File: src/rtl/e203_ifu_ift2mem.sv
// Instruction fetch bridge: turns ifetch REQ/RSP handshakes into word reads on a
// read-only ICB port, stitching halfword-aligned fetches and reusing a leftover halfword.
module e203_ifu_ift2mem #(
  parameter int PC_SIZE = 32
) (
  input  logic               clk,
  input  logic               rst_n,
  input  logic               ifu_req_valid,
  output logic               ifu_req_ready,
  input  logic [PC_SIZE-1:0] ifu_req_pc,
  input  logic               ifu_req_seq,
  output logic               ifu_rsp_valid,
  input  logic               ifu_rsp_ready,
  output logic               ifu_rsp_err,
  output logic [31:0]        ifu_rsp_instr,
  output logic               icb_cmd_valid,
  input  logic               icb_cmd_ready,
  output logic [PC_SIZE-1:0] icb_cmd_addr,
  input  logic               icb_rsp_valid,
  output logic               icb_rsp_ready,
  input  logic               icb_rsp_err,
  input  logic [31:0]        icb_rsp_rdata
);

  typedef enum logic [2:0] {
    IDLE = 3'd0,
    CMD1 = 3'd1,
    RSP1 = 3'd2,
    CMD2 = 3'd3,
    RSP2 = 3'd4,
    OUT  = 3'd5
  } state_t;

  localparam logic [PC_SIZE-1:0] HALF_STEP = PC_SIZE'(32'd2);
  localparam logic [PC_SIZE-1:0] WORD_STEP = PC_SIZE'(32'd4);

  state_t             state_r, state_nxt_s;
  logic [PC_SIZE-1:0] addr_r;
  logic [PC_SIZE-1:0] lo_tag_r;
  logic [15:0]        lo_half_r;
  logic               lo_vld_r;
  logic               miss_r;
  logic               cmd_valid_r;
  logic               rsp_valid_r;
  logic               err_r;
  logic [31:0]        instr_r;
  logic               req_hsk_s, cmd_hsk_s, rsp_hsk_s, out_hsk_s, hit_s;

  assign ifu_req_ready = (state_r == IDLE);
  assign icb_rsp_ready = (state_r == RSP1) || (state_r == RSP2);
  assign req_hsk_s     = ifu_req_valid & ifu_req_ready;
  assign cmd_hsk_s     = cmd_valid_r & icb_cmd_ready;
  assign rsp_hsk_s     = icb_rsp_valid & icb_rsp_ready;
  assign out_hsk_s     = rsp_valid_r & ifu_rsp_ready;
  // A non-sequential request never hits, whatever the buffer holds.
  assign hit_s = ifu_req_pc[1] & ifu_req_seq & lo_vld_r & (ifu_req_pc == lo_tag_r);

  assign icb_cmd_valid = cmd_valid_r;
  assign icb_cmd_addr  = addr_r;
  assign ifu_rsp_valid = rsp_valid_r;
  assign ifu_rsp_err   = err_r;
  assign ifu_rsp_instr = instr_r;

  // Next-state logic for the fetch sequencer.
  always_comb begin
    state_nxt_s = state_r;
    case (state_r)
      IDLE: begin
        if (req_hsk_s) state_nxt_s = hit_s ? CMD2 : CMD1;
        else           state_nxt_s = IDLE;
      end
      CMD1: begin
        if (cmd_hsk_s) state_nxt_s = RSP1;
        else           state_nxt_s = CMD1;
      end
      RSP1: begin
        if (rsp_hsk_s) state_nxt_s = (icb_rsp_err || !miss_r) ? OUT : CMD2;
        else           state_nxt_s = RSP1;
      end
      CMD2: begin
        if (cmd_hsk_s) state_nxt_s = RSP2;
        else           state_nxt_s = CMD2;
      end
      RSP2: begin
        if (rsp_hsk_s) state_nxt_s = OUT;
        else           state_nxt_s = RSP2;
      end
      OUT: begin
        if (out_hsk_s) state_nxt_s = IDLE;
        else           state_nxt_s = OUT;
      end
      default: state_nxt_s = IDLE;
    endcase
  end

  // State register and registered handshake valids.
  always_ff @(posedge clk or negedge rst_n) begin
    if (!rst_n) begin
      state_r     <= IDLE;
      cmd_valid_r <= 1'b0;
      rsp_valid_r <= 1'b0;
    end else begin
      state_r     <= state_nxt_s;
      cmd_valid_r <= (state_nxt_s == CMD1) || (state_nxt_s == CMD2);
      rsp_valid_r <= (state_nxt_s == OUT);
    end
  end

  // Fetch address, instruction assembly, error flag and leftover-halfword buffer.
  always_ff @(posedge clk or negedge rst_n) begin
    if (!rst_n) begin
      addr_r    <= {PC_SIZE{1'b0}};
      lo_tag_r  <= {PC_SIZE{1'b0}};
      lo_half_r <= 16'h0000;
      lo_vld_r  <= 1'b0;
      miss_r    <= 1'b0;
      err_r     <= 1'b0;
      instr_r   <= 32'h0000_0000;
    end else if (req_hsk_s) begin
      err_r  <= 1'b0;
      miss_r <= ifu_req_pc[1] & ~hit_s;
      if (hit_s) begin
        addr_r  <= ifu_req_pc + HALF_STEP;
        instr_r <= {16'h0000, lo_half_r};
      end else begin
        addr_r  <= {ifu_req_pc[PC_SIZE-1:2], 2'b00};
      end
      if (!ifu_req_seq) lo_vld_r <= 1'b0;
    end else if (rsp_hsk_s) begin
      if (icb_rsp_err) begin
        err_r    <= 1'b1;
        instr_r  <= 32'h0000_0000;
        lo_vld_r <= 1'b0;
      end else begin
        lo_half_r <= icb_rsp_rdata[31:16];
        lo_tag_r  <= addr_r + HALF_STEP;
        lo_vld_r  <= 1'b1;
        // The second beat always supplies the upper halfword.
        if (state_r == RSP2) begin
          instr_r[31:16] <= icb_rsp_rdata[15:0];
        end else if (miss_r) begin
          instr_r[15:0] <= icb_rsp_rdata[31:16];
          addr_r        <= addr_r + WORD_STEP;
        end else begin
          instr_r <= icb_rsp_rdata;
        end
      end
    end
  end

endmodule
File: config.mk
export PLATFORM = asap7
export DESIGN_NAME = e203_ifu_ift2mem
export DESIGN_NICKNAME = d
export VERILOG_FILES = /design/src/rtl/e203_ifu_ift2mem.sv
export SDC_FILE = /design/constraint.sdc
export NUM_CORES = 1
export LEC_CHECK = 0
export BUFFER_PORTS_ARGS = -buffer_cell BUFx2_ASAP7_75t_R
export CORE_MARGIN = 1.2
export CORE_UTILIZATION = 37
export CORNER = BC
export DETAILED_ROUTE_END_ITERATION = 7
export PLACE_DENSITY = 0.62
export SLEW_MARGIN = 0
export SYNTH_ARGS = -nofsm -noshare
export SYNTH_HDL_FRONTEND = slang
export SYNTH_SLANG_ARGS = --single-unit
File: constraint.sdc
# times in ps, capacitances in fF
create_clock -name clk -period 240 [get_ports clk]
set_input_delay 12 -clock clk [delete_from_list [all_inputs] [get_ports clk]]
set_output_delay 12 -clock clk [all_outputs]
set_load 3 [all_outputs]
File: asap7_excerpts/config.mk
# Some lines of asap7/config.mk
# A value set with ?= is a default, which the design's own settings replace.
export DONT_USE_CELLS          = *x1p*_ASAP7* *xp*_ASAP7*
export DONT_USE_CELLS          += SDF* ICG*
export IO_PLACER_H             ?= M4
export IO_PLACER_V             ?= M5
export PLACE_DENSITY ?= 0.60
export MIN_ROUTING_LAYER       ?= M2
export MIN_CLK_ROUTING_LAYER   ?= M4
export MAX_ROUTING_LAYER       ?= M7
File: asap7_excerpts/tech.lef
# Some lines of asap7/lef/asap7_tech_1x_201209.lef
LAYER M2
  TYPE ROUTING ;
  DIRECTION HORIZONTAL ;
  WIDTH 0.018 ;
  PITCH 0.045 0.036 ;
END M2
LAYER M3
  TYPE ROUTING ;
  DIRECTION VERTICAL ;
  PITCH 0.036 ;
  WIDTH 0.018 ;
END M3
LAYER M4
  TYPE ROUTING ;
  DIRECTION HORIZONTAL ;
  PITCH 0.048 ;
  WIDTH 0.024 ;
END M4
LAYER M5
  TYPE ROUTING ;
  DIRECTION VERTICAL ;
  PITCH 0.048 ;
  WIDTH 0.024 ;
END M5
LAYER M6
  TYPE ROUTING ;
  DIRECTION HORIZONTAL ;
  PITCH 0.064 ;
  WIDTH 0.032 ;
END M6
LAYER M7
  TYPE ROUTING ;
  DIRECTION VERTICAL ;
  PITCH 0.064 ;
  WIDTH 0.032 ;
  TYPE ROUTING ;
  DIRECTION VERTICAL ;
END M7
# Some lines of asap7/lef/asap7sc7p5t_28_R_1x_220121a.lef
SITE asap7sc7p5t
  CLASS CORE ;
  SIZE 0.054 BY 0.270 ;
END asap7sc7p5t
File: asap7_excerpts/setRC.tcl
# Some lines of asap7/setRC.tcl
# kohm/um and fF/um, for estimates until the routed wires are extracted.
set_layer_rc -layer M2 -resistance 4.62311E-02 -capacitance 1.84542E-01
set_layer_rc -layer M3 -resistance 3.63251E-02 -capacitance 1.53955E-01
set_layer_rc -layer M4 -resistance 2.03083E-02 -capacitance 1.89434E-01
set_layer_rc -layer M5 -resistance 1.93005E-02 -capacitance 1.71593E-01
set_layer_rc -layer M6 -resistance 1.18619E-02 -capacitance 1.76146E-01
set_layer_rc -layer M7 -resistance 1.25311E-02 -capacitance 1.47030E-01
set_wire_rc -signal -resistance 3.23151E-02 -capacitance 1.73323E-01
set_wire_rc -clock -resistance 5.13971E-02 -capacitance 1.44549E-01
File: asap7_excerpts/cells.lib
/* Parts of the Liberty data used for synthesis and timing (excerpt, values as in the source).
   Cells: for some kinds of gate, the type with the most instances after synthesis of the first run.
   Some cells of the worst setup path after layout of the first run are included. Some of that
   path's arcs have their delay table, with only the index points near the path's slews and loads.
   All files have the units and conditions of the first. Everything else is left out. */
/* asap7/lib/NLDM/asap7sc7p5t_INVBUF_RVT_FF_nldm_220122.lib.gz */
library (asap7sc7p5t_INVBUF_RVT_FF_nldm_211120) {
  delay_model : table_lookup;
  capacitive_load_unit (1,ff);
  leakage_power_unit : "1pW";
  time_unit : "1ps";
  voltage_unit : "1V";
  nom_temperature : 0;
  nom_voltage : 0.77;
  operating_conditions (PVT_0P77V_0C) {
    process : 1;
    temperature : 0;
    voltage : 0.77;
  }
  lu_table_template (delay_template_7x7_x1) {
    variable_1 : input_net_transition;
    variable_2 : total_output_net_capacitance;
  }
  cell (BUFx3_ASAP7_75t_R) {
    area : 0.08748;
    pin (Y) {
      direction : output;
      function : "A";
      timing () {
        related_pin : "A";
        timing_sense : positive_unate;
        timing_type : combinational;
        cell_fall (delay_template_7x7_x1) {
          index_1 ("10, 20, 40, 80");
          index_2 ("5.76, 11.52");
          values ( \
            "18.1104, 22.91", \
            "21.196, 26.0084", \
            "26.0286, 30.9357", \
            "32.795, 37.8172" \
          );
        }
      }
    }
    pin (A) {
      direction : input;
      capacitance : 0.693513;
    }
  }
  cell (INVx1_ASAP7_75t_R) {
    area : 0.04374;
    leakage_power () {
      value : 32.6162;
    }
    pin (Y) {
      direction : output;
      function : "!A";
    }
    pin (A) {
      direction : input;
      capacitance : 0.683716;
    }
  }
}
/* asap7/lib/NLDM/asap7sc7p5t_OA_RVT_FF_nldm_211120.lib.gz */
library (asap7sc7p5t_OA_RVT_FF_nldm_211120) {
  lu_table_template (delay_template_7x7_x1) {
    variable_1 : input_net_transition;
    variable_2 : total_output_net_capacitance;
  }
  cell (OA21x2_ASAP7_75t_R) {
    area : 0.10206;
    leakage_power () {
      value : 118.393;
    }
    pin (Y) {
      direction : output;
      function : "(A1 * B) + (A2 * B)";
    }
    pin (A1) {
      direction : input;
      capacitance : 0.618357;
    }
    pin (A2) {
      direction : input;
      capacitance : 0.64849;
    }
    pin (B) {
      direction : input;
      capacitance : 0.636321;
    }
  }
  cell (OAI21x1_ASAP7_75t_R) {
    area : 0.11664;
    pin (Y) {
      direction : output;
      function : "(!A1 * !A2) + (!B)";
      timing () {
        related_pin : "A1";
        timing_sense : negative_unate;
        timing_type : combinational;
        cell_fall (delay_template_7x7_x1) {
          index_1 ("10, 20");
          index_2 ("2.88, 5.76");
          values ( \
            "11.2231, 17.0461", \
            "12.9308, 18.9553" \
          );
        }
      }
    }
    pin (A1) {
      direction : input;
      capacitance : 1.23921;
    }
    pin (A2) {
      direction : input;
      capacitance : 1.07892;
    }
    pin (B) {
      direction : input;
      capacitance : 1.37889;
    }
  }
}
/* asap7/lib/NLDM/asap7sc7p5t_SIMPLE_RVT_FF_nldm_211120.lib.gz */
library (asap7sc7p5t_SIMPLE_RVT_FF_nldm_250407) {
  lu_table_template (delay_template_7x7) {
    variable_1 : input_net_transition;
    variable_2 : total_output_net_capacitance;
  }
  cell (NAND2x1_ASAP7_75t_R) {
    area : 0.08748;
    cell_leakage_power : 73.0228;
    leakage_power () {
      value : 73.0228;
    }
    pin (Y) {
      direction : output;
      function : "(!A) + (!B)";
      timing () {
        related_pin : "B";
        timing_sense : negative_unate;
        timing_type : combinational;
        cell_rise (delay_template_7x7) {
          index_1 ("10, 20");
          index_2 ("0.72, 1.44, 2.88");
          values ( \
            "7.80387, 9.91639, 13.8902", \
            "10.0462, 12.84, 17.2648" \
          );
        }
      }
    }
    pin (A) {
      direction : input;
      capacitance : 1.07898;
    }
    pin (B) {
      direction : input;
      capacitance : 1.08055;
    }
  }
  cell (NOR3x1_ASAP7_75t_R) {
    area : 0.16038;
    pin (Y) {
      direction : output;
      function : "(!A * !B * !C)";
      timing () {
        related_pin : "A";
        timing_sense : negative_unate;
        timing_type : combinational;
        cell_rise (delay_template_7x7) {
          index_1 ("10, 20");
          index_2 ("2.88, 5.76");
          values ( \
            "13.8058, 21.4021", \
            "16.7024, 24.3232" \
          );
        }
      }
    }
    pin (A) {
      direction : input;
      capacitance : 1.43523;
    }
    pin (B) {
      direction : input;
      capacitance : 1.39649;
    }
    pin (C) {
      direction : input;
      capacitance : 1.3572;
    }
  }
  cell (OR4x1_ASAP7_75t_R) {
    area : 0.10206;
    pin (Y) {
      direction : output;
      function : "(A) + (B) + (C) + (D)";
      timing () {
        related_pin : "B";
        timing_sense : positive_unate;
        timing_type : combinational;
        cell_fall (delay_template_7x7) {
          index_1 ("5, 10");
          index_2 ("0.72, 1.44");
          values ( \
            "23.7375, 26.6206", \
            "24.6858, 27.5613" \
          );
        }
      }
    }
    pin (A) {
      direction : input;
      capacitance : 0.65693;
    }
    pin (B) {
      direction : input;
      capacitance : 0.613645;
    }
    pin (C) {
      direction : input;
      capacitance : 0.612334;
    }
    pin (D) {
      direction : input;
      capacitance : 0.630443;
    }
  }
}
/* asap7/lib/NLDM/asap7sc7p5t_SEQ_RVT_FF_nldm_220123.lib */
library (asap7sc7p5t_SEQ_RVT_FF_nldm_220123) {
  lu_table_template (delay_template_7x7) {
    variable_1 : input_net_transition;
    variable_2 : total_output_net_capacitance;
  }
  cell (DFFASRHQNx1_ASAP7_75t_R) {
    area : 0.37908;
    leakage_power () {
      value : 190.671;
    }
    pin (QN) {
      direction : output;
      function : "IQN";
      timing () {
        related_pin : "CLK";
        timing_sense : non_unate;
        timing_type : rising_edge;
        cell_rise (delay_template_7x7) {
          index_1 ("10, 20");
          index_2 ("0.72, 1.44, 2.88");
          values ( \
            "38.459, 42.001, 47.8334", \
            "41.1668, 44.7092, 50.5411" \
          );
        }
      }
    }
    pin (CLK) {
      direction : input;
      capacitance : 0.503152;
    }
    pin (D) {
      direction : input;
      capacitance : 0.623429;
    }
    pin (RESETN) {
      direction : input;
      capacitance : 0.802909;
    }
    pin (SETN) {
      direction : input;
      capacitance : 1.16446;
    }
    ff (IQN,IQNN) {
      clear : "!SETN";
      clocked_on : "CLK";
      next_state : "!D";
      preset : "!RESETN";
    }
  }
}
After elaboration in Yosys (flattened, before gate mapping):

Cells that the tools add are included.

* add/sub/neg operators: 3
* equality and inequality tests: 15
* multiplexer cells: 30
* bitwise operators: 11
* reductions and logical operators: 14

Operators with widths (count)
* 32-bit 2-to-1 mux: 10
* 32-bit by 2-bit adder with 32-bit output, second input constant: 2
* 16-bit 2-to-1 mux: 4
* 32-bit by 3-bit adder with 32-bit output, second input constant: 1
* 32-bit == test: 1
* 3-bit one-hot mux with 6 select lines: 1
* 3-bit 2-to-1 mux: 4
* 3-bit by 2-bit == test with 1-bit output, second input constant: 3
* 3-bit == test, second input constant: 3
* 3-bit AND reduction: 3
* 1-bit bitwise AND: 8
* 1-bit 2-to-1 mux: 8
* 3-bit by 1-bit == test with 1-bit output, second input constant: 2
* 2-bit 2-to-1 mux: 3
* 2-bit nonzero test: 3
* 2-bit by 1-bit inequality test with 1-bit output, second input constant: 2
* 2-bit inequality test, second input constant: 2
* 4-bit by 2-bit inequality test with 1-bit output, second input constant: 1
* 2-bit AND reduction: 2
* 4-bit AND reduction: 1
* 3-bit zero test: 1
* 1-bit logical OR: 3
* 3-bit inequality test, second input constant: 1
* 1-bit inverter: 3
* 1-bit zero test: 1

* bits in registers: 120
* bits of input ports: 72
* output and inout port bits: 69
* word-level logic and storage cells: 84

Logic depth before layout (Yosys ltp):

Gate-level depths: netlist of the first run.

* depth in word-level cells: 8
* gate-level depth with buffers: 10
* gate-level depth less buffers: 7

Worst setup path after synthesis of the first run:

Ideal clock, no wire load.

* path type: reg2reg
* from: register addr_r[5], in the netlist icb_cmd_addr[5]
* to: register addr_r[31], in the netlist icb_cmd_addr[31]
* library setup time: 5.4 ps
* arrival time: 260.6 ps
* data required time: 234.6 ps
* slack: -26.0 ps
* stages on the path, launching flop included: 8
* path buffers: 0
* cells stage by stage: DFFASRHQNx1 > OR5x2 > OR5x1 > OR3x2 > OR5x1 > XNOR2x1 > AO21x1 > OA22x2

* longest elaborated chain between the ends: 6

Ends and longest elaborated chain
* from (decl): line 38 `logic [PC_SIZE-1:0] addr_r;`
* from (signal assigned): line 112 `addr_r <= {PC_SIZE{1'b0}};`
* from (signal assigned): line 123 `addr_r <= ifu_req_pc + HALF_STEP;`
* from (signal assigned): line 126 `addr_r <= {ifu_req_pc[PC_SIZE-1:2], 2'b00};`
* 32-bit by 3-bit adder with 32-bit output: line 143 `addr_r <= addr_r + WORD_STEP;`
* 32-bit 2-to-1 mux: line 141 `end else if (miss_r) begin`
* 32-bit 2-to-1 mux: line 139 `if (state_r == RSP2) begin`
* 32-bit 2-to-1 mux: line 130 `if (icb_rsp_err) begin`
* 32-bit 2-to-1 mux: line 129 `end else if (rsp_hsk_s) begin`
* 32-bit 2-to-1 mux: line 119 `end else if (req_hsk_s) begin`

No other way between the ends. The select of a mux whose other input is x is not followed.
A chain may end at the register's enable or synchronous reset.

Worst setup path after layout of the first run:

* from: register lo_tag_r[11]
* to: register instr_r[13], in the netlist ifu_rsp_instr[13]

* longest elaborated chain between the ends: 4

Ends and longest elaborated chain
* from (decl): line 39 `logic [PC_SIZE-1:0] lo_tag_r;`
* from (signal assigned): line 113 `lo_tag_r <= {PC_SIZE{1'b0}};`
* from (signal assigned): line 136 `lo_tag_r <= addr_r + HALF_STEP;`
* 32-bit == test: line 56 `assign hit_s = ifu_req_pc[1] & ifu_req_seq & lo_vld_r & (ifu_req_pc == lo_tag_r);`
* 1-bit bitwise AND: line 56
* 2-bit by 1-bit inequality test with 1-bit output (no line)
* 3-bit AND reduction (no line)
* to (signal assigned): line 124 `instr_r <= {16'h0000, lo_half_r};`
* to (signal assigned): line 142 `instr_r[15:0] <= icb_rsp_rdata[31:16];`
* to (signal assigned): line 145 `instr_r <= icb_rsp_rdata;`
* to (decl): line 46 `logic [31:0] instr_r;`

No other way between the ends.

The excerpt's cells in the synthesized netlist of the first run:

Cells by type
* DFFASRHQNx1: count 119, total area 45.111 um^2
* INVx1: count 99, total area 4.330 um^2
* NAND2x1: count 90, total area 7.873 um^2
* OA21x2: count 75, total area 7.654 um^2
* OAI21x1: count 27, total area 3.149 um^2
* OR4x1: count 20, total area 2.041 um^2
* BUFx3: count 2, total area 0.175 um^2
* NOR3x1: count 1, total area 0.160 um^2
* other types (29): count 404, total area 41.743 um^2
* all cells: count 837, total area 112.237 um^2

Slew, load and delay along the final worst setup path of the first run:

Loads are pin plus wire capacitance. Wire resistance can move a delay away from a plain table lookup.

* path type: reg2reg
* clock arrival at the launching flip-flop: 61.8 ps

Arc by arc
* DFFASRHQNx1: timing arc CLK to QN, transitions rise to rise, wire delay to the input 0.0 ps, input transition 10.7 ps, output load 1.83 fF, cell delay 43.7 ps
* XNOR2x2: timing arc B to Y, transitions rise to fall, wire delay to the input 0.1 ps, input transition 21.0 ps, output load 1.38 fF, cell delay 27.6 ps
* OR4x1: timing arc B to Y, transitions fall to fall, wire delay to the input 0.2 ps, input transition 8.4 ps, output load 0.79 fF, cell delay 24.7 ps
* OR5x1: timing arc B to Y, transitions fall to fall, wire delay to the input 0.1 ps, input transition 10.2 ps, output load 2.24 fF, cell delay 34.5 ps
* NOR3x1: timing arc A to Y, transitions fall to rise, wire delay to the input 0.2 ps, input transition 19.9 ps, output load 4.24 fF, cell delay 20.1 ps
* BUFx6f: timing arc A to Y, transitions rise to rise, wire delay to the input 0.4 ps, input transition 32.3 ps, output load 8.86 fF, cell delay 20.4 ps
* OAI21x1: timing arc A1 to Y, transitions rise to fall, wire delay to the input 1.0 ps, input transition 13.7 ps, output load 4.84 fF, cell delay 15.3 ps
* BUFx3: timing arc A to Y, transitions fall to fall, wire delay to the input 1.4 ps, input transition 29.0 ps, output load 6.94 fF, cell delay 24.2 ps
* NAND2x1: timing arc B to Y, transitions fall to rise, wire delay to the input 0.4 ps, input transition 15.8 ps, output load 0.72 fF, cell delay 9.1 ps
* OA21x2: timing arc B to Y, transitions rise to rise, wire delay to the input 0.1 ps, input transition 13.1 ps, output load 0.66 fF, cell delay 16.3 ps

* arrival time: 301.7 ps
* data required time: 286.7 ps
* slack: -15.1 ps

==> results of run 1 <==
## sequential cells by signal, summed over array words and instances, names as in the netlist
name,count
ifu_rsp_instr,32
lo_tag_r,32
icb_cmd_addr,31
lo_half_r,16
state_r,3
icb_cmd_valid,1
ifu_rsp_err,1
ifu_rsp_valid,1
lo_vld_r,1
miss_r,1
## power breakdown
part	switching [uW]	total [uW]	leakage (uW)	internal [uW]
Clock	344	928	0.00511	584
Sequential	245	1470	0.0141	1230
Combinational	1240	2630	0.0725	1390
Total	1830	5030	0.0917	3200
## kinds of logic after synthesis
logic type      Yosys count
xor+xnor                 59
other cells               2
buf+inv                 149
flops                   119
simple gates            296
compound gates          212
## synth_stat cells
cell / instances / share of area, %
AND2x2_ASAP7_75t_R: 29 / 2.3
AND3x1_ASAP7_75t_R: 49 / 3.8
AND4x1_ASAP7_75t_R: 16 / 1.5
AND5x1_ASAP7_75t_R: 6 / 0.62
AO21x1_ASAP7_75t_R: 72 / 5.6
AO221x1_ASAP7_75t_R: 2 / 0.26
AO22x1_ASAP7_75t_R: 7 / 0.82
AOI211x1_ASAP7_75t_R: 4 / 0.62
AOI21x1_ASAP7_75t_R: 6 / 0.62
AOI22x1_ASAP7_75t_R: 1 / 0.13
BUFx2_ASAP7_75t_R: 47 / 3.1
BUFx3_ASAP7_75t_R: 2 / 0.16
BUFx6f_ASAP7_75t_R: 1 / 0.13
DFFASRHQNx1_ASAP7_75t_R: 119 / 40
INVx1_ASAP7_75t_R: 99 / 3.9
NAND2x1_ASAP7_75t_R: 90 / 7.0
NOR2x1_ASAP7_75t_R: 19 / 1.5
NOR3x1_ASAP7_75t_R: 1 / 0.14
OA211x2_ASAP7_75t_R: 5 / 0.52
OA21x2_ASAP7_75t_R: 75 / 6.8
OA222x2_ASAP7_75t_R: 2 / 0.31
OA22x2_ASAP7_75t_R: 6 / 0.78
OAI21x1_ASAP7_75t_R: 27 / 2.8
OAI22x1_ASAP7_75t_R: 5 / 0.65
OR2x2_ASAP7_75t_R: 10 / 0.78
OR2x6_ASAP7_75t_R: 1 / 0.16
OR3x1_ASAP7_75t_R: 44 / 3.4
OR3x2_ASAP7_75t_R: 1 / 0.091
OR4x1_ASAP7_75t_R: 20 / 1.8
OR4x2_ASAP7_75t_R: 1 / 0.10
OR5x1_ASAP7_75t_R: 8 / 0.83
OR5x2_ASAP7_75t_R: 1 / 0.12
TIEHIx1_ASAP7_75t_R: 1 / 0.039
TIELOx1_ASAP7_75t_R: 1 / 0.039
XNOR2x1_ASAP7_75t_R: 2 / 0.31
XNOR2x2_ASAP7_75t_R: 42 / 6.0
XOR2x2_ASAP7_75t_R: 15 / 2.1
## worst paths after layout
| kind | start | endpoint | slack [ps] | depth (start not counted) |
|---|---|---|---|---|
| worst max-delay path | lo_tag_r[11] | ifu_rsp_instr[13] | -15 | 9 |
| worst min-delay path | rst_n | ifu_rsp_instr[19] | 3 | 5 |
| worst max register to register | lo_tag_r[11] | ifu_rsp_instr[13] | -15 | 9 |
| worst min register to register | ifu_rsp_instr[29] | ifu_rsp_instr[29] | 48 | 2 |
| max in group asynchronous | rst_n | lo_half_r[0] | 166 | 5 |
| min in group clk | icb_rsp_rdata[27] | lo_half_r[11] | 3 | 5 |
## timing repair
action                                  in CTS  in global routing
endpoints found under the setup margin      58                102
gates cloned                                 2                  1
resized for setup                           13                  5
setup buffers                                6                  7
hold buffers                               122                  1
endpoints found under the hold margin      111                  1
pin swaps                                   37                  5
## metrics by stage
step | setup TNS (ps) | setup WS (ps) | area, um^2 | hold WS [ps]
3_3_place_gp | -376 | -10.7 | 139 | 30.1
4_1_cts | -479 | -13.3 | 155 | 0.00446
2_1_floorplan | -270 | -21.5 | 118 | -4.90
6_report | -570 | -15.1 | 156 | 2.92
3_5_place_dp | -420 | -11.8 | 139 | 29.8
5_1_grt | -1038 | -20.9 | 156 | 0.267
## worst reg2reg max path, stage by stage (launching register included)
cell and delay, ps:
DFFASRHQNx1_ASAP7_75t_R 44, XNOR2x2_ASAP7_75t_R 28, OR4x1_ASAP7_75t_R 25, OR5x1_ASAP7_75t_R 35
NOR3x1_ASAP7_75t_R 20, BUFx6f_ASAP7_75t_R 21, OAI21x1_ASAP7_75t_R 16, BUFx3_ASAP7_75t_R 26
NAND2x1_ASAP7_75t_R 10, OA21x2_ASAP7_75t_R 16
## final cells by class
class,count,area [um^2]
Fill cell,1559,139
Multi-Input combinational cell,568,59.8
Sequential cell,119,45.1
Timing Repair Buffer,396,31.9
Tie cell,120,5.25
Clock buffer,25,4.90
Inverter,99,4.33
Tap cell,126,3.67
Clock inverter,7,0.642
## layer usage
layer | track usage (%) | routed length (um)
M7 | 0 | 0
M6 | 0 | 0
M5 | 3.35 | 167
M4 | 2.65 | 297
M3 | 18.9 | 1490
M2 | 23.1 | 1230
==> impl_metrics.csv, run 1 <==
group,metric,value,unit
outcome,run_status,"finished with violations",
outcome,violations,"setup timing",
drt,routed-via-count,9977,
setup_path,cpPeakStageDelay,44,ps
die,die_h,19.8,um
yosys,synth.ff_latch_count,119,
setup_path,cp_cell_sequence,"XNOR2x2, OR4x1, OR5x1, NOR3x1, BUFx6f, OAI21x1, BUFx3, NAND2x1, OA21x2",
sta,rsz0062_at_grt,"yes",
place,globalplace.congestion,0.559,
global_routing,grt_util_all_layers,9.76,%
yosys,yosys.area_share.xor_xnor,8.46,%
hold_path,min-delay-path-class,"in2async",
setup_path,timing.critical_path.slowest_stage_cell,"DFFASRHQNx1_ASAP7_75t_R",
layout,layout-drive-gt1-share,46.9,%
yosys,syn-mean-instance-area,0.134,um^2
clocking,cts.htree.levels,4,
yosys,yosysSeqAreaShare,40.2,%
die,floorplan.die_area,393,um^2
clocking,cts_buffer_depth,2,
layout,fin_cells,1460,
power,pwr_density_cell,32300,nW/um^2
die,floorplan.rows,63,
job,timing.max_cap.violations,0,
drt,detail_route.wl_per_cell,2.18,um
die,dieWidth,19.8,um
global_routing,grt_first_pass_wirelength,4.79,mm
global_routing,grt_pass1_vias,8965,
sta,final_critical_path_required_period,255,ps
place,io_buffers,139,
drt,remaining_drc_errors,0,
sta,final-max-slew-violation-count,0,
yosys,synth-adder-area-share,0,%
clocking,root_buffer,"BUFx4_ASAP7_75t_R",
layout,final_common_cell,"BUFx2_ASAP7_75t_R",
setup_path,path_buf_inv,2,
clocking,clock_tree_from_tritoncts,"done",
place,dp.cells,1289,
layout,fraction_of_the_core_area_covered_by_cells_at_the_end_of_the_flow,52.8,%
yosys,mappedNetlistArea,112,um^2
global_routing,pin_count_of_the_biggest_net_entering_global_routing,41,
layout,total_inserted_antenna_cells,0,
sta,period_share,106,%
setup_path,end_kind,"flop",
setup_path,setup.worst_path.start_class,"flop",
layout,mostFrequentLayoutCells,"BUFx2_ASAP7_75t_R, DFFASRHQNx1_ASAP7_75t_R, TIEHIx1_ASAP7_75t_R",
yosys,synth_compound_area_share,20.0,%
drt,detailedRoute.firstPassIterationCount,4,
yosys,netlist-cell-type-count,37,
sta,maxSlewHeadroom,45.1,%
die,pin_count,141,
power,leakage,0.0917,uW
layout,finalNetCount,1393,
die,floorplan.initialDensity,38.1,%
drt,route.detailed.vias_per_inst,6.83,
sta,finalWorstSetupSlack,-15.1,ps
setup_path,cp_top_family,"simple AND/OR/NAND/NOR gates",
setup_path,critical_path_required,287,ps
power,irDropWorstVdd,10.1,mV
yosys,yosys_warnings,1,
sta,transition_time_at_the_pin_with_the_least_slew_margin,176,ps
clocking,numCtsBuffers,17,
clocking,clock_latency,63,ps
clocking,clk_pin_slew,12,ps
global_routing,overflow,0,
drt,ant_nets,0,
drt,drt_first_iter_violations,206,
sta,fin_skew,4.43,ps
sta,final-setup-viol-count,64,
yosys,synth_comb_area_leader,"simple AND/OR/NAND/NOR gates",
setup_path,timing.critical_path.fanout_max,8,
drt,wirelength,3.18,mm
sta,hold_viol_final,0,
clocking,tritoncts_num_sinks,119,
yosys,synthCells,837,
yosys,post_synth_and_or_nand_nor_area_fraction,24.1,%
place,post-dp-hpwl,2.35,mm
power,p_total,5030,uW
sta,fmax,3920,MHz
setup_path,worst_ep_arrival_time,302,ps
die,fp.coreArea,295,um^2
layout,syn_to_final_growth,38.7,%
setup_path,timing_worst_setup_path_type,"reg2reg",
No activity file was read; power rests on OpenSTA's default activity.
==> run 2: changes to the inputs <==
Settings changed: CTS_CLUSTER_SIZE set to 20, PLACE_DENSITY 0.62 to 0.6.
Clock period 240 ps to 270 ps, I/O delays scaled along.
==> run 2 against run 1 <==
Net effect: the flow now finishes without violations; non-clock buffer count down 82; worst hold slack worse by 0.61 ps; setup slack better by 21 ps; sequential power down 9.5%; clock skew down 0.087 ps; count of clock-buffer cells in the layout unchanged; critical path type unchanged; critical endpoint is now icb_cmd_addr[19].
==> impl_metrics.csv, run 2 (synthesis gave the netlist of run 1 again) <==
group,metric,value,unit
outcome,run_status,"finished clean",
setup_path,worst_ep_arrival_time,311,ps
layout,final_design_area_no_fill,147,um^2
sta,tns,0,ps
global_routing,grt_util_all_layers,9.19,%
sta,period_share,97.8,%
clocking,cts.htree.levels,4,
sta,final-max-slew-violation-count,0,
die,pin_count,141,
hold_path,min-delay-path-class,"in2reg",
setup_path,timing.critical_path.mode_cell,"OR4x1_ASAP7_75t_R",
place,globalplace.congestion,0.546,
setup_path,cp_top_family,"simple AND/OR/NAND/NOR gates",
power,pwr_density_cell,29100,nW/um^2
sta,final_critical_path_required_period,264,ps
global_routing,pin_count_of_the_biggest_net_entering_global_routing,50,
drt,wirelength,2.98,mm
sta,rsz0062_at_grt,"no",
clocking,tritoncts_num_sinks,119,
setup_path,setup.worst_path.start_class,"flop",
global_routing,grt_first_pass_wirelength,4.54,mm
sta,transition_time_at_the_pin_with_the_least_slew_margin,200,ps
drt,ant_nets,0,
clocking,numCtsBuffers,17,
layout,mostFrequentLayoutCells,"BUFx2_ASAP7_75t_R, DFFASRHQNx1_ASAP7_75t_R, TIEHIx1_ASAP7_75t_R",
place,io_buffers,139,
setup_path,cp_cell_sequence,"XNOR2x2, OR4x1, OR4x1, NOR3x1, BUFx6f, AND4x1, XOR2x2, BUFx2, AO21x1",
drt,route.detailed.vias_per_inst,6.80,
sta,final-setup-viol-count,0,
die,dieWidth,19.8,um
layout,finalNetCount,1310,
place,place_ws,4.67,ps
clocking,root_buffer,"BUFx4_ASAP7_75t_R",
die,die_h,19.8,um
setup_path,cpPeakStageDelay,46,ps
sta,maxSlewHeadroom,37.5,%
layout,total_inserted_antenna_cells,0,
sta,fmax,3790,MHz
die,fp.coreArea,295,um^2
setup_path,path_depth,9,
place,post-dp-hpwl,2.23,mm
drt,routed-via-count,9332,
die,floorplan.initialDensity,38.1,%
drt,remaining_drc_errors,0,
setup_path,timing.critical_path.fanout_max,11,
sta,hold_viol_final,0,
global_routing,overflow,0,
setup_path,end_kind,"flop",
layout,final_common_cell,"BUFx2_ASAP7_75t_R",
clocking,clock_tree_from_tritoncts,"done",
layout,syn_to_final_growth,30.6,%
drt,detail_route.wl_per_cell,2.17,um
setup_path,rr_worst_depth,9,
place,detailed_place.area,132,um^2
job,timing.max_cap.violations,0,
clocking,clock_latency,63,ps
drt,drt_first_iter_violations,309,
die,floorplan.rows,63,
global_routing,grt_pass1_vias,8378,
drt,detailedRoute.firstPassIterationCount,4,
layout,layout-drive-gt1-share,42.7,%
sta,finalWorstSetupSlack,5.84,ps
setup_path,timing.critical_path.slowest_stage_cell,"DFFASRHQNx1_ASAP7_75t_R",
power,leakage,0.0819,uW
die,floorplan.die_area,393,um^2
clocking,clk_pin_slew,11,ps
setup_path,timing_worst_setup_path_type,"reg2reg",
setup_path,critical_path_required,317,ps
hold_path,min_delay_path_depth,5,
setup_path,path_buf_inv,2,
sta,fin_skew,4.34,ps
clocking,cts_buffer_depth,2,
power,irDropWorstVdd,8.05,mV
-- run 2: timing repair --
| action | CTS | global route |
|---|---|---|
| gates resized for setup | 0 | 2 |
| hold buffers | 118 | 5 |
| endpoints found under the hold margin | 119 | 5 |
| setup buffers | 0 | 8 |
| setup endpoints to repair | 0 | 64 |
-- run 2: worst paths after layout --
path	slack [ps]	from	endpoint
worst max-delay path	6	lo_tag_r[0]	icb_cmd_addr[19]
worst min-delay path	2	icb_rsp_rdata[9]	ifu_rsp_instr[25]
worst max register to register	6	lo_tag_r[0]	icb_cmd_addr[19]
worst min register to register	38	lo_tag_r[1]	lo_tag_r[1]
max in group asynchronous	179	rst_n	lo_half_r[14]
min in group asynchronous	9	rst_n	icb_cmd_addr[13]
-- run 2: area by class of cell --
| type | instances | area, um^2 |
|---|---|---|
| clock buffer | 25 | 4.69 |
| sequential | 119 | 45.1 |
| tie | 120 | 5.25 |
| tap | 126 | 3.67 |
| inverter | 99 | 4.33 |
| fill | 1633 | 148 |
| clock inverter | 2 | 0.146 |
| timing repair buffer | 314 | 24.2 |
| multi-input combinational | 567 | 59.2 |
-- run 2: worst min-delay path, delay by kind of cell --
kind                   cells  cell delay [ps]
AND/OR/NAND/NOR            2               25
buffers and inverters      1               11
AO/OA/AOI/OAI              2               25
-- run 2: layer usage --
metal	vias up	wire length, um	GRT usage (%)
M4	119	239	2.30
M7	-	0	0
M2	5161	1250	23.3
M6	0	0	0
M5	0	146	3.07
M1	3511	-	-
M3	541	1350	16.7
-- run 2: power by group --
part | switching (uW) | internal [uW] | leakage [uW]
clock | 267 | 483 | 0.00450
combinational | 1040 | 1130 | 0.0633
sequential | 239 | 1090 | 0.0141
-- run 2: through the flow --
step | cells | power (uW) | util (%) | hold WS [ps]
floorplan | 955 | 2930 | - | -3.40
global placement | 1214 | 3400 | 44.8 | 31.4
detailed placement | 1214 | 3400 | 44.8 | 31.2
CTS | 1359 | 4250 | 49.3 | 0.0936
global route | 1372 | 4410 | 49.7 | 0.280
finish | 1372 | 4260 | 49.7 | 2.32
==> run 3: changes to the inputs <==
Settings changed: ABC_AREA set to 1, PLACE_DENSITY 0.6 to 0.59.
==> run 3 against run 2 <==
Net effect: non-clock buffer count is 13 higher; via count is 26% higher; design area is 19% higher; critical path type unchanged.
==> impl_metrics.csv, run 3 <==
group,metric,value,unit
hold_path,holdCritStartpoint,"ifu_req_pc[21]",
clocking,numCtsBuffers,17,
power,irDropWorstVdd,6.85,mV
drt,detailedRoute.firstPassIterationCount,4,
drt,drt_first_iter_violations,225,
yosys,yosysSeqAreaShare,31.7,%
sta,final-setup-viol-count,0,
setup_path,timing.critical_path.slowest_stage_cell,"DFFASRHQNx1_ASAP7_75t_R",
global_routing,grt_first_pass_wirelength,5.98,mm
clocking,clk_pin_slew,13,ps
power,leakage,0.0975,uW
setup_path,r2r_end,"icb_cmd_addr[19]",
layout,mostFrequentLayoutCells,"BUFx2_ASAP7_75t_R, NOR2x1_ASAP7_75t_R, INVx1_ASAP7_75t_R",
drt,detail_route.wl_per_cell,2.42,um
global_routing,grt_util_all_layers,10.0,%
die,floorplan.initialDensity,37.5,%
sta,tns,0,ps
drt,route.m3.wl,2.03,mm
yosys,yosys_warnings,1,
clocking,cts_buffer_depth,2,
sta,final_critical_path_required_period,262,ps
setup_path,worst_ep_arrival_time,310,ps
job,timing.max_cap.violations,0,
setup_path,rr_worst_depth,9,
layout,layout-drive-gt1-share,37.6,%
setup_path,end_kind,"flop",
clocking,cts.htree.levels,4,
yosys,mappedNetlistArea,142,um^2
setup_path,critical_path_required,318,ps
die,dieWidth,22.0,um
setup_path,setup.worst_path.start_class,"flop",
clocking,clock_tree_from_tritoncts,"done",
setup_path,cp_cell_sequence,"AND3x1, AND2x4, INVx8, NAND2x2, NAND2x1, BUFx6f, AND2x4, AOI21x1, BUFx2",
clocking,tritoncts_num_sinks,119,
clocking,clock_latency,66,ps
layout,syn_to_final_growth,22.6,%
die,fp.coreArea,380,um^2
yosys,synth_flop_cell,"DFFASRHQNx1_ASAP7_75t_R",
setup_path,timing.critical_path.mode_cell,"AND2x4_ASAP7_75t_R",
yosys,synth_cell_count_leaders,"NOR2x1_ASAP7_75t_R, INVx1_ASAP7_75t_R, DFFASRHQNx1_ASAP7_75t_R, AO21x1_ASAP7_75t_R, NAND2x1_ASAP7_75t_R",
drt,remaining_drc_errors,0,
setup_path,cp_top_family,"simple AND/OR/NAND/NOR gates",
hold_path,min-delay-path-class,"in2reg",
global_routing,pin_count_of_the_biggest_net_entering_global_routing,52,
power,p_total,4920,uW
yosys,async_flop_share,100,%
global_routing,grt_pass1_vias,10300,
drt,routed-via-count,11700,
global_routing,overflow,0,
die,pin_count,141,
yosys,netlist-cell-type-count,39,
layout,finalNetCount,1594,
power,pwr_density_cell,28200,nW/um^2
sta,maxSlewHeadroom,50.5,%
place,io_buffers,139,
outcome,run_status,"finished clean",
place,globalplace.congestion,0.586,
yosys,syn-mean-instance-area,0.126,um^2
sta,hold_viol_final,0,
yosys,ys_top_cells_by_area,"DFFASRHQNx1_ASAP7_75t_R, NOR2x1_ASAP7_75t_R, AO21x1_ASAP7_75t_R",
drt,route.detailed.vias_per_inst,6.99,
setup_path,cpPeakStageDelay,54,ps
die,floorplan.die_area,485,um^2
sta,period_share,97.0,%
yosys,synth_most_common_cell,"NOR2x1_ASAP7_75t_R",
hold_path,min_delay_path_depth,5,
sta,fin_skew,5.90,ps
yosys,synth_top_cell_area_share,31.7,%
die,floorplan.rows,72,
sta,final-max-slew-violation-count,0,
drt,detailed_routed_wire_length_on_m4,417,um
sta,fmax,3820,MHz
drt,wl_m2,1.52,mm
hold_path,hold-path-endpoint,"icb_cmd_addr[21]",
layout,total_inserted_antenna_cells,0,
place,place_ws,9.02,ps
setup_path,timing_worst_setup_path_type,"reg2reg",
clocking,root_buffer,"BUFx4_ASAP7_75t_R",
yosys,synth.ff_latch_count,119,
drt,ant_nets,0,
yosys,largest_area_contributor_in_the_netlist,"DFFASRHQNx1_ASAP7_75t_R",
setup_path,path_buf_inv,3,
setup_path,critical_path.reg2reg.startpoint,"state_r[2]",
yosys,synthCells,1134,
sta,transition_time_at_the_pin_with_the_least_slew_margin,158,ps
layout,final_common_cell,"BUFx2_ASAP7_75t_R",
place,post-dp-hpwl,2.94,mm
setup_path,worst-r2r-setup-slack,8,ps
sta,rsz0062_at_grt,"no",
setup_path,timing.critical_path.fanout_max,30,
die,die_h,22.0,um
sta,finalWorstSetupSlack,8.19,ps
drt,wirelength,4.06,mm
[run 3: layer usage]
layer	track usage (%)	vias up	share of wire (%)
M2	23.5	6509	37
M4	2.67	94	10
M5	1.95	0	2.2
M1	-	4335	-
M7	0	-	0
M6	0	0	0
M3	20.7	793	50
[run 3: what timing repair did]
action / CTS / global route
setup endpoints to repair: 0 / 30
hold buffers: 156 / 2
endpoints found under the hold margin: 128 / 2
setup buffers: 0 / 1
resized for setup: 0 / 1
[run 3: stage by stage]
stage / hold WS [ps] / cells / utilization (%) / instance area [um^2]
floorplan: -3.40 / 1252 / - / 148
global placement: 32.1 / 1488 / 41.5 / 158
detailed placement: 32.4 / 1488 / 41.5 / 158
CTS: 0.0656 / 1676 / 45.9 / 174
global route: 0.217 / 1679 / 45.9 / 175
finish: 2.22 / 1679 / 45.9 / 175
[run 3: worst max path at each step]
| stage | slack, ps | from | cells after the start | endpoint |
|---|---|---|---|---|
| 4_1_cts | 2 | state_r[2] | 9 | icb_cmd_addr[23] |
| 3_3_place_gp | 13 | state_r[2] | 7 | icb_cmd_addr[14] |
| 5_1_grt | 0.4 | state_r[2] | 9 | icb_cmd_addr[19] |
| 2_1_floorplan | 33 | icb_cmd_addr[2] | 9 | icb_cmd_addr[20] |
| 3_5_place_dp | 9 | state_r[2] | 7 | icb_cmd_addr[14] |
| 6_report | 8 | state_r[2] | 9 | icb_cmd_addr[19] |
[run 3: tightest hold or removal path, cell delays in order]
cell	delay, ps
BUFx2_ASAP7_75t_R	10
BUFx2_ASAP7_75t_R	20
BUFx2_ASAP7_75t_R	18
AOI21x1_ASAP7_75t_R	8
AOI21x1_ASAP7_75t_R	7
[run 3: power by group]
group | switching [uW] | internal [uW]
combinational | 1480 | 1260
clock | 337 | 449
sequential | 325 | 1070
[run 3: cell type report]
type | count | area [um^2]
fillers | 2051 | 205
multi-input cells | 796 | 83.7
clock buffers | 21 | 4.08
well taps | 144 | 4.20
clock inverters | 11 | 1.25
repair buffers | 327 | 24.5
tie cells | 120 | 5.25
flip-flops and latches | 119 | 45.1
inverters | 141 | 6.40
[run 3: cells by family after synthesis]
group           Yosys count  share of synthesized area (%)
other cells               2                         0.0614
xor+xnor                 75                           8.50
simple gates            455                           30.5
compound gates          266                           19.7
flops                   119                           31.7
buf+inv                 217                           9.52
